## src/rtl/spi_target_regs.sv

```systemverilog
// spi_target_regs: SPI mode-0 target with a small 16-bit register file.
// All SPI pins are oversampled in the CLK domain; there is no SCLK-clocked logic.
// Frame 1 is the command (bit15 = write, bits11:0 = address), frame 2 the data.
// Optional burst auto-increment after the first data word: define SPI_TGT_AUTOINC_EN.

module spi_target_regs #(
  parameter int DEPTH       = 16,
  parameter int SYNC_STAGES = 2
) (
  input  logic        CLK,
  input  logic        RST,
  input  logic        SCLK,
  input  logic        CS_N,
  input  logic        MOSI,
  output logic        MISO,
  output logic        BUSY,
  output logic        WR_STB,
  output logic [11:0] WR_ADDR,
  output logic [15:0] WR_DATA,
  output logic        ERR
);

  localparam int          AW      = $clog2(DEPTH);
  localparam logic [12:0] DEPTH_L = 13'(DEPTH);

  typedef enum logic [1:0] {
    IDLE = 2'd0,
    CMD  = 2'd1,
    DATA = 2'd2,
    TAIL = 2'd3
  } state_t;

  // Address range check against the register file depth.
  function automatic logic in_range(input logic [11:0] a);
    return ({1'b0, a} < DEPTH_L);
  endfunction

  logic [SYNC_STAGES-1:0] sclk_sync, cs_sync, mosi_sync;
  logic                   sclk_d, cs_d;
  logic                   sclk_s, cs_s, mosi_s;
  logic                   rise_s, fall_s, cs_fall_s, last_rise_s;

  state_t      state_r, state_s;
  logic [3:0]  bit_cnt_r;
  logic [15:0] shift_r;
  logic [11:0] addr_r;
  logic        rw_r;
  logic [15:0] miso_sh_r;
  logic        miso_r, busy_r, err_r;
  logic        wr_pend_r;
  logic [11:0] pend_addr_r;
  logic [15:0] pend_data_r;
  logic        wr_stb_r;
  logic [11:0] wr_addr_r;
  logic [15:0] wr_data_r;
  logic [15:0] mem_r [DEPTH];

  logic [11:0] cmd_addr_s;
  logic        cmd_wr_s;
  logic [15:0] data_word_s;
  logic [15:0] cmd_rd_s;

  assign sclk_s      = sclk_sync[SYNC_STAGES-1];
  assign cs_s        = cs_sync[SYNC_STAGES-1];
  assign mosi_s      = mosi_sync[SYNC_STAGES-1];
  assign rise_s      = sclk_s & ~sclk_d;
  assign fall_s      = ~sclk_s & sclk_d;
  assign cs_fall_s   = cs_d & ~cs_s;
  assign last_rise_s = rise_s && (bit_cnt_r == 4'd15);

  // The 16th bit arrives on MOSI in the same cycle the last rise is seen.
  assign cmd_addr_s  = {shift_r[10:0], mosi_s};
  assign cmd_wr_s    = shift_r[14];
  assign data_word_s = {shift_r[14:0], mosi_s};
  assign cmd_rd_s    = in_range(cmd_addr_s) ? mem_r[cmd_addr_s[AW-1:0]] : 16'h0000;

`ifdef SPI_TGT_AUTOINC_EN
  logic [11:0] next_addr_s;
  logic [15:0] next_rd_s;
  assign next_addr_s = addr_r + 12'd1;
  assign next_rd_s   = in_range(next_addr_s) ? mem_r[next_addr_s[AW-1:0]] : 16'h0000;
`endif

  assign MISO    = miso_r;
  assign BUSY    = busy_r;
  assign WR_STB  = wr_stb_r;
  assign WR_ADDR = wr_addr_r;
  assign WR_DATA = wr_data_r;
  assign ERR     = err_r;

  // Pin synchronizers plus one extra sample of SCLK/CS_N for edge detection.
  // CS_N resets low so a CS_N already low at reset release gives no falling edge.
  always_ff @(posedge CLK or posedge RST) begin
    if (RST) begin
      sclk_sync <= {SYNC_STAGES{1'b0}};
      cs_sync   <= {SYNC_STAGES{1'b0}};
      mosi_sync <= {SYNC_STAGES{1'b0}};
      sclk_d    <= 1'b0;
      cs_d      <= 1'b0;
    end else begin
      sclk_sync <= {sclk_sync[SYNC_STAGES-2:0], SCLK};
      cs_sync   <= {cs_sync[SYNC_STAGES-2:0], CS_N};
      mosi_sync <= {mosi_sync[SYNC_STAGES-2:0], MOSI};
      sclk_d    <= sclk_s;
      cs_d      <= cs_s;
    end
  end

  // Next-state logic for the frame sequencer.
  always_comb begin
    state_s = state_r;
    case (state_r)
      IDLE: begin
        if (cs_fall_s) state_s = CMD;
        else           state_s = IDLE;
      end
      CMD: begin
        if (cs_s)             state_s = IDLE;
        else if (last_rise_s) state_s = DATA;
        else                  state_s = CMD;
      end
      DATA: begin
        if (cs_s)             state_s = IDLE;
`ifdef SPI_TGT_AUTOINC_EN
        else if (last_rise_s) state_s = DATA;
`else
        else if (last_rise_s) state_s = TAIL;
`endif
        else                  state_s = DATA;
      end
      TAIL: begin
        if (cs_s) state_s = IDLE;
        else      state_s = TAIL;
      end
      default: state_s = IDLE;
    endcase
  end

  // Datapath: shifting, command latch, read prefetch, write commit, error flag.
  always_ff @(posedge CLK or posedge RST) begin
    if (RST) begin
      state_r     <= IDLE;
      bit_cnt_r   <= 4'd0;
      shift_r     <= 16'h0000;
      addr_r      <= 12'h000;
      rw_r        <= 1'b0;
      miso_sh_r   <= 16'h0000;
      miso_r      <= 1'b0;
      busy_r      <= 1'b0;
      err_r       <= 1'b0;
      wr_pend_r   <= 1'b0;
      pend_addr_r <= 12'h000;
      pend_data_r <= 16'h0000;
      wr_stb_r    <= 1'b0;
      wr_addr_r   <= 12'h000;
      wr_data_r   <= 16'h0000;
      for (int i = 0; i < DEPTH; i++) mem_r[i] <= 16'h0000;
    end else begin
      state_r   <= state_s;
      busy_r    <= (state_s != IDLE);
      wr_stb_r  <= 1'b0;
      wr_pend_r <= 1'b0;

      // A completed write word commits one cycle after its last rise.
      if (wr_pend_r) begin
        mem_r[pend_addr_r[AW-1:0]] <= pend_data_r;
        wr_stb_r  <= 1'b1;
        wr_addr_r <= pend_addr_r;
        wr_data_r <= pend_data_r;
      end

      if (rise_s) shift_r <= {shift_r[14:0], mosi_s};

      if (cs_s || (state_r == IDLE)) bit_cnt_r <= 4'd0;
      else if (rise_s)               bit_cnt_r <= bit_cnt_r + 4'd1;

      case (state_r)
        CMD: begin
          if (!cs_s && last_rise_s) begin
            addr_r <= cmd_addr_s;
            rw_r   <= cmd_wr_s;
            if (!in_range(cmd_addr_s)) err_r <= 1'b1;
            if (!cmd_wr_s) miso_sh_r <= cmd_rd_s;
          end
        end
        DATA: begin
          // Commits even if CS_N rises in the same cycle as the last rise.
          if (last_rise_s && rw_r) begin
            if (in_range(addr_r)) begin
              wr_pend_r   <= 1'b1;
              pend_addr_r <= addr_r;
              pend_data_r <= data_word_s;
            end else begin
              err_r <= 1'b1;
            end
          end
`ifdef SPI_TGT_AUTOINC_EN
          if (last_rise_s && !cs_s) begin
            addr_r <= next_addr_s;
            if (!rw_r) begin
              miso_sh_r <= next_rd_s;
              if (!in_range(next_addr_s)) err_r <= 1'b1;
            end
          end
`endif
          if (!rw_r && fall_s) begin
            miso_r    <= miso_sh_r[15];
            miso_sh_r <= {miso_sh_r[14:0], 1'b0};
          end
        end
        default: begin
        end
      endcase

      // MISO is only ever driven from the shifter while a data word is active.
      if (state_s != DATA) miso_r <= 1'b0;
    end
  end

endmodule
```

## config.mk

```make
export PLATFORM = asap7
export DESIGN_NAME = spi_target_regs
export DESIGN_NICKNAME = d
export VERILOG_FILES = /design/src/rtl/spi_target_regs.sv
export SDC_FILE = /design/constraint.sdc
export NUM_CORES = 1
export LEC_CHECK = 0
export ABC_AREA = 0
export BUFFER_PORTS_ARGS = -buffer_cell BUFx2_ASAP7_75t_R
export CORE_ASPECT_RATIO = 0.6
export CORE_MARGIN = 1
export CORE_UTILIZATION = 40
export CORNER = WC
export CTS_CLUSTER_DIAMETER = 25
export DETAILED_ROUTE_END_ITERATION = 16
export MAX_ROUTING_LAYER = M5
export SYNTH_ARGS = -nofsm -noshare
export SYNTH_HDL_FRONTEND = slang
export SYNTH_SLANG_ARGS = --single-unit
export TNS_END_PERCENT = 100
```

## constraint.sdc

```tcl
# times in ps, capacitances in fF
create_clock -name CLK -period 3910 [get_ports CLK]
set_clock_uncertainty 10 [all_clocks]
set_input_delay 782 -clock CLK [delete_from_list [all_inputs] [get_ports CLK]]
set_output_delay 782 -clock CLK [all_outputs]
set_load 3 [all_outputs]
```

==> metrics.yaml, run 1 <==
hold_path:
  hold_class: "flop to flop"
routing:
  drtPass1Iterations: 4
  postRouteAntennaNets: 0
  vias: 18500
  via_per_inst: 7.71
  route.detailed.drc: 0
  drtIter0Drc: 445
  wl_per_cell_um: 2.54
  totalWireLength_um: 6110
sta:
  finalCritPeriodShare_pct: 32.0
  fmax_ghz: 0.798
  tightestPinTransition_ps: 298
  grt_setup_unrepaired: "false"
  timing.final.ws_setup_ps: 2657
  min_period_ps: 1253
  drv_slew: 0
  slew-limit-headroom_pct: 6.75
  final_hold_viol_count: 0
  setup_tns_ps: 0
  setup_viol: 0
grt:
  grt_pass1_wl_um: 9370
  track_usage_pct: 11.8
  grt_max_degree: 91
  grt_pass1_vias: 16200
  grt_overflow: 0
clock_tree:
  cts.path.max_buffers: 3
  worstSkewPairLatency_ps: 132
  cts_hold_buf: 0
  postCtsSetupRepairBufs: 0
  cts_made_buffers: 21
  root_buffer: "BUFx8"
  cts_resized: 0
  tritoncts: "built"
  cts.htree.levels: 1
  cts.sinks: 375
  cts.clk_slew.worst_paths_ps: 25
worst_setup_path:
  critPathMaxStageDelay_ps: 149
  crit_path_max_fanout: 69
  path_cells: "BUFx2 -> INVx4 -> BUFx6f -> BUFx5 -> BUFx5"
  cp.required_ps: 4049
  cp.arrival_ps: 1391
  cp_slowest_cell: "BUFx5"
  cp-end-kind: "async pin"
  cp-start-kind: "input port"
  path_common_cell: "BUFx5"
  criticalPathCategory: "input port to async pin"
die:
  initial_core_util_pct: 40.3
  dieArea_sq_um: 804
  rows: 75
  die_h_um: 22.4
  core-area_sq_um: 687
  ios: 37
  die_x_um: 36.0
finish:
  fin_cells: 2401
  seq_area_sq_um: 142
  multi_input_area_sq_um: 113
  drive_above_1_share_pct: 26.0
  fillerInstances: 3338
  syn_to_final_growth_pct: 8.70
  nets: 2204
  finish.utilization_pct: 43.8
  antenna_cells: 0
logic_synthesis:
  async_flop_share_pct: 100
  syn_area_sq_um: 277
  synth_top_area_cell: "DFFASRHQNx1"
  ys.flop_type: "DFFASRHQNx1"
  yosysMostFrequentCell: "DFFASRHQNx1"
  yosysTopAreaCellShare_pct: 51.4
  syn_avg_cell_area_sq_um: 0.147
  synth_seq_cells: 375
  yosysUniqueCellTypes: 31
  seq_area_frac_synth_pct: 51.4
  syn_inst: 1882
  ys_warn_count: 1
  yosys-top-cells-count: "DFFASRHQNx1, NAND2x1, INVx1"
  yosys-top-cells-area: "DFFASRHQNx1, NAND2x1, AOI21x1, OA21x2, OA211x2"
outcome:
  status: "finished, final reports clean"
place:
  placed_cells_incl_taps: 2364
  gp_congestion: 0.612
  dp_slack_ps: 2581
  place.port_buffers: 36
  hpwl_um: 3980
power_and_ir_drop:
  ir_worst_vdd_mv: 0.260
  power_w: 0.000134
  power_per_cell_area_mw_per_mm2: 445
  leakage_nw: 3360
run:
  drv_cap: 0
final cells by class:
type / count / share of cell area [%]
Inverter: 202 / 2.97
Sequential cell: 375 / 47.3
Multi-Input combinational cell: 1143 / 37.7
Timing Repair Buffer: 81 / 2.14
Clock buffer: 26 / 2.33
Clock inverter: 11 / 0.330
Tie cell: 375 / 5.45
Tap cell: 188 / 1.82
metrics by stage:
| stage | hold WS, ps | area (sq um) |
|---|---|---|
| detailed placement | 58.5 | 293 |
| global route | 46.8 | 301 |
| floorplan | 57.2 | 293 |
| global placement | 57.6 | 293 |
| CTS | 46.7 | 301 |
| finish | 45.5 | 301 |
registers in the layout, summed over array words and instances, names as in the netlist, 2 cells and up:
register and flops:
sclk_sync 2, mem_r 256, bit_cnt_r 4, cs_sync 2, WR_ADDR 12, pend_addr_r 12
miso_sh_r 16, state_r 2, pend_data_r 16, shift_r 15, addr_r 12, WR_DATA 16
mosi_sync 2
critical path, delay by kind of cell:
| kind | cells | cell delay (ps) |
|---|---|---|
| buffers and inverters | 5 | 478 |
cells in the final DEF (no fill, tap or decap), types with 5 or more instances in the layout:
cell type      n
OR2x2          9
AO21x1        18
AND3x1        79
AND2x2       117
OA21x2       180
AO33x2        16
DFFASRHQNx1  375
AND4x1         7
BUFx2         71
INVx1        198
BUFx8          5
AOI21x1      175
BUFx16f       18
NOR2x1        12
OR3x1         74
TIEHIx1      375
OA211x2      125
NAND2x1      311
layer usage:
layer / global-route usage (%) / wire length (um) / vias to the layer above
M4: 1.35 / 534 / 74
M3: 16.9 / 2800 / 1080
M1: - / - / 6440
M6: - / 0 / 0
M7: - / 0 / -
M5: 0.883 / 82 / 0
M2: 25.1 / 2690 / 10900
worst paths after layout:
| check | slack (ps) | to | from | depth (start not counted) |
|---|---|---|---|---|
| setup / recovery | 2657 | pend_data_r[5] | RST | 5 |
| hold / removal | 45 | mosi_sync[1] | mosi_sync[0] | 1 |
| setup reg to reg | 3106 | mem_r[243] | wr_pend_r | 7 |
| hold reg to reg | 45 | mosi_sync[1] | mosi_sync[0] | 1 |
| max in group CLK | 2827 | WR_ADDR[3] | WR_ADDR[3] | 2 |
| min in group asynchronous | 687 | mem_r[55] | RST | 2 |
power breakdown:
part / leakage (nW) / switching (W) / internal, W
Combinational: 2500 / 0.0000102 / 0.00000572
Sequential: 692 / 0.00000142 / 0.0000509
Clock: 166 / 0.0000317 / 0.0000305
Total: 3360 / 0.0000434 / 0.0000871
logic make-up after synthesis:
| kind of cell | after synthesis | synth area share (%) |
|---|---|---|
| other cells | 1 | 0.0158 |
| buf+inv | 363 | 7.63 |
| compound gates | 523 | 21.2 |
| flops | 375 | 51.4 |
| simple gates | 620 | 19.8 |
Power figures use the tool's default switching activity.
==> inputs of run 2 (changes only) <==
==> constraint.sdc (replaced) <==
# times in ps, capacitances in fF
create_clock -name CLK -period 1222 [get_ports CLK]
set_clock_uncertainty 10 [all_clocks]
set_input_delay 244.4 -clock CLK [delete_from_list [all_inputs] [get_ports CLK]]
set_output_delay 244.4 -clock CLK [all_outputs]
set_load 3 [all_outputs]
==> run 2 against run 1 <==
Register-to-register slack got worse by 2600 ps. Clock power increased to 3.2 times the previous value. First-iteration DRC count increased by 6.3%. Cell count decreased by 0.25%. Clock-buffer cell count increased by 4. Sequential cell count unchanged. Utilization about the same. Combinational power increased to 2.9 times the previous value. Global-route usage increased by 0.33 points. Die area unchanged. Critical path depth increased by 2. Non-clock buffer count unchanged.
==> metrics.yaml, run 2 (synthesis results as in run 1) <==
outcome:
  status: "finished, final reports clean"
place:
  hpwl_um: 4220
  dp_slack_ps: 518
  place.port_buffers: 36
  gp_congestion: 0.610
  placed_cell_area_sq_um: 293
finish:
  finish.utilization_pct: 43.8
  largest_reg_flops: 256
  regMostFlops: "mem_r"
  postLayoutCellArea_sq_um: 301
  final_cell_mix: "DFFASRHQNx1, TIEHIx1, NAND2x1"
  syn_to_final_growth_pct: 8.67
  drive_above_1_share_pct: 25.8
  antenna_cells: 0
  nets: 2203
sta:
  slew-limit-headroom_pct: 11.2
  drv_slew: 0
  fmax_ghz: 1.41
  grt_setup_unrepaired: "false"
  final_hold_viol_count: 0
  finalCritPeriodShare_pct: 58.0
  timing.final.ws_setup_ps: 513
  min_period_ps: 709
  setup_viol: 0
  setup_tns_ps: 0
  tightestPinTransition_ps: 284
  hold_slack_ps: 58.7
routing:
  drtIter0Drc: 473
  drtPass1Iterations: 4
  vias: 18700
  wl_per_cell_um: 2.63
  route.detailed.drc: 0
  totalWireLength_um: 6290
  postRouteAntennaNets: 0
  via_per_inst: 7.81
worst_setup_path:
  cp-end-kind: "flop"
  r2r-end: "miso_sh_r[3]"
  crit_path_max_fanout: 65
  r2r_slack_ps: 513
  cp-start-kind: "flop"
  crit_family: "buffers and inverters"
  cp.required_ps: 1329
  rr_worst_depth: 7
  crit_buf_inv: 3
  path_depth: 7
  cp_slowest_cell: "INVx2"
  r2r-start: "shift_r[0]"
  criticalPathCategory: "flop to flop"
  critPathMaxStageDelay_ps: 141
  path_cells: "BUFx5 -> INVx2 -> BUFx2 -> OA211x2 -> OR3x1 -> AO33x2 -> OA21x2"
  crit_end: "miso_sh_r[3]"
  crit_start: "shift_r[0]"
  cp.arrival_ps: 816
die:
  die_h_um: 22.4
  core-area_sq_um: 687
  dieArea_sq_um: 804
  ios: 37
  initial_core_util_pct: 40.3
  rows: 75
  die_x_um: 36.0
grt:
  track_usage_pct: 12.1
  grt_pass1_wl_um: 9520
  grt_pass1_vias: 16200
  grt_max_degree: 98
  grt_overflow: 0
power_and_ir_drop:
  ir_worst_vdd_mv: 0.807
  power_per_cell_area_mw_per_mm2: 1400
  leakage_nw: 3370
hold_path:
  min_from: "sclk_sync[0]"
  hold_class: "flop to flop"
  hold_depth: 1
run:
  drv_cap: 0
clock_tree:
  cts_hold_buf: 0
  postCtsSetupRepairBufs: 0
  cts.htree.levels: 1
  worstSkewPairLatency_ps: 135
  cts_resized: 0
  root_buffer: "BUFx8"
  cts.path.max_buffers: 3
  cts_made_buffers: 20
  cts.clk_slew.worst_paths_ps: 24
  cts.sinks: 375
  tritoncts: "built"
-- run 2: cell types whose count changed in the layout (fill, tap and decap cells not counted) --
cell    previous run  this run
INVx6              2         1
BUFx5              4         6
INVx3              4         1
BUFx10             1         4
INVx5              2         0
INVx4              4         0
BUFx2             71        70
BUFx6f             4         3
BUFx8              5         6
-- run 2: metrics by stage --
step,power (W),instances
after global routing,0.000434,2395
after floorplan,0.000216,2256
final,0.000421,2395
after global placement,0.000224,2362
after detailed placement,0.000224,2362
after CTS,0.000423,2393
-- run 2: layer usage --
metal  global-route usage, %  vias to the layer above  routed length (um)
M2                      26.2                    11000                2780
M7                         -                        -                   0
M1                         -                     6433                   -
M4                      1.51                       84                 599
M6                         -                        0                   0
M3                      16.9                     1186                2820
M5                      1.07                        0                  89
-- run 2: how the worst min path moves through the flow --
| stage | endpoint | slack, ps |
|---|---|---|
| 6_report | sclk_sync[1] | 59 |
| 5_1_grt | sclk_sync[1] | 62 |
| 4_1_cts | sclk_sync[1] | 59 |
| 3_5_place_dp | cs_sync[1] | 60 |
| 3_3_place_gp | cs_sync[1] | 58 |
| 2_1_floorplan | cs_sync[1] | 57 |
-- run 2: layout make-up --
type,instances,area [sq um]
Timing Repair Buffer,81,6.44
Sequential cell,375,142
Tap cell,188,5.48
Tie cell,375,16.4
Fill cell,3372,386
Multi-Input combinational cell,1143,113
Clock buffer,30,7.79
Inverter,202,8.95
Clock inverter,1,0.0729
-- run 2: report_power, final --
group           total, W  internal (W)  switching (W)
Combinational  0.0000526     0.0000182      0.0000319
Sequential      0.000168      0.000163     0.00000461
Clock           0.000200      0.000104      0.0000960
Total           0.000421      0.000285       0.000133
==> inputs of run 3 (changes only) <==
==> constraint.sdc (replaced) <==
# times in ps, capacitances in fF
create_clock -name CLK -period 640 [get_ports CLK]
set_clock_uncertainty 10 [all_clocks]
set_input_delay 128 -clock CLK [delete_from_list [all_inputs] [get_ports CLK]]
set_output_delay 128 -clock CLK [all_outputs]
set_load 3 [all_outputs]
==> run 3 against run 2 <==
Non-clock buffer count rose by 21. Register-to-register slack worse by 430 ps. First-iteration DRC count down 2.5%.
==> metrics.yaml, run 3 (synthesis results as in run 1) <==
routing:
  wl_per_cell_um: 2.63
  drtPass1Iterations: 4
  routed-wl-m4_um: 634
  route.detailed.drc: 0
  postRouteAntennaNets: 0
  drtIter0Drc: 461
  totalWireLength_um: 6380
  m2_length_um: 2720
  wl_m3_um: 2920
  vias: 18700
  via_per_inst: 7.73
finish:
  fillerInstances: 3358
  multi_input_area_sq_um: 113
  largest_reg_flops: 256
  seq_area_sq_um: 142
  regMostFlops: "mem_r"
  antenna_cells: 0
  syn_to_final_growth_pct: 9.66
  final_cell_mix: "DFFASRHQNx1, TIEHIx1, NAND2x1"
  drive_above_1_share_pct: 26.6
  nets: 2224
clock_tree:
  cts_resized: 0
  cts.path.max_buffers: 3
  worstSkewPairLatency_ps: 133
  cts_made_buffers: 20
  cts.sinks: 375
  root_buffer: "BUFx8"
  cts.clk_slew.worst_paths_ps: 26
  cts.htree.levels: 1
  tritoncts: "built"
  postCtsSetupRepairBufs: 0
die:
  initial_core_util_pct: 40.3
  ios: 37
  dieArea_sq_um: 804
  die_h_um: 22.4
  core-area_sq_um: 687
  die_x_um: 36.0
  rows: 75
worst_setup_path:
  cp.arrival_ps: 643
  cp_slowest_cell: "OR5x1"
  critPathMaxStageDelay_ps: 125
  criticalPathCategory: "flop to flop"
  path_cells: "OR2x2 -> OR5x1 -> OR4x1 -> BUFx3 -> AND2x2 -> AOI21x1"
  crit_path_max_fanout: 32
  cp.required_ps: 721
  cp-end-kind: "flop"
  cp-start-kind: "flop"
  crit_buf_inv: 1
  crit_family: "simple AND/OR/NAND/NOR gates"
power_and_ir_drop:
  power_per_cell_area_mw_per_mm2: 2690
  p_sw_w: 0.000258
  power_frac_clock_pct: 48.3
  internal-power_w: 0.000554
  swShare_pct: 31.7
  leakage_nw: 3440
  pwr-share-comb_pct: 12.4
  p_seq_share_pct: 39.3
  ir_worst_vdd_mv: 1.47
sta:
  fmax_ghz: 1.78
  tightestPinTransition_ps: 278
  slew-limit-headroom_pct: 13.3
  finalCritPeriodShare_pct: 87.7
  final_hold_viol_count: 0
  setup_viol: 0
  drv_slew: 0
  grt_setup_unrepaired: "false"
  setup_tns_ps: 0
  min_period_ps: 561
  hold_slack_ps: 5.03
run:
  drv_cap: 0
hold_path:
  hold_class: "input port to async pin"
grt:
  grt_overflow: 0
  grt_pass1_vias: 16300
  track_usage_pct: 12.2
  grt_pass1_wl_um: 9590
  grt_max_degree: 84
place:
  hpwl_um: 4160
  place.port_buffers: 36
  gp_congestion: 0.623
outcome:
  status: "finished, final reports clean"
run 3: through the flow:
stage	setup slack, ps	util, %	total power, W	instances	area (sq um)
after CTS	78.9	44.1	0.000817	2419	303
after floorplan	61.8	-	0.000409	2256	293
after global routing	70.0	44.2	0.000839	2421	303
after global placement	95.7	42.9	0.000427	2380	295
final	78.5	44.2	0.000815	2421	303
after detailed placement	89.1	42.9	0.000428	2380	295
run 3: path summary, 6_finish.rpt:
check	slack, ps	depth (start not counted)	end	from
worst max-delay path	79	6	pend_data_r[7]	bit_cnt_r[2]
worst min register to register	58	1	cs_sync[1]	cs_sync[0]
worst max register to register	79	6	pend_data_r[7]	bit_cnt_r[2]
worst min-delay path	5	2	mem_r[38]	RST
min in group CLK	10	2	sclk_sync[0]	SCLK
max in group asynchronous	403	3	bit_cnt_r[3]	RST
run 3: timing repair:
| item | 4_1_cts | 5_1_grt |
|---|---|---|
| setup endpoints to repair | 0 | 0 |
| hold endpoints to repair | 3 | 0 |
| hold buffers | 3 | 0 |
run 3: final cells by class:
| class | count | area share [%] |
|---|---|---|
| sequential | 375 | 46.9 |
| tie | 375 | 5.41 |
| inverter | 202 | 2.98 |
| multi-input combinational | 1143 | 37.4 |
| clock inverter | 2 | 0.0481 |
| clock buffer | 34 | 2.70 |
| timing repair buffer | 102 | 2.84 |
| tap | 188 | 1.81 |
run 3: worst reg2reg max path, delay by kind of cell (launching register included):
family / cells / stage delay [ps]
AND/OR/NAND/NOR: 4 / 317
flip-flops: 1 / 105
buffers and inverters: 1 / 71
AO/OA/AOI/OAI: 1 / 19
run 3: power by group through the flow:
stage                     Combinational, W  Sequential (W)  Clock (W)
after floorplan                  0.0000839        0.000325          0
after global placement           0.0000997        0.000328          0
after detailed placement          0.000100        0.000328          0
after CTS                         0.000100        0.000320   0.000396
after global routing              0.000107        0.000320   0.000411
final                             0.000101        0.000320   0.000394
run 3: routing by layer:
layer  GRT usage (%)  up-vias  part of all wire [%]
M7                 -        -                     0
M1                 -     6480                     -
M5              1.01        0                   1.5
M3              17.6     1163                    46
M4              1.69       82                   9.9
M2              25.6    11000                    43
M6                 -        0                     0
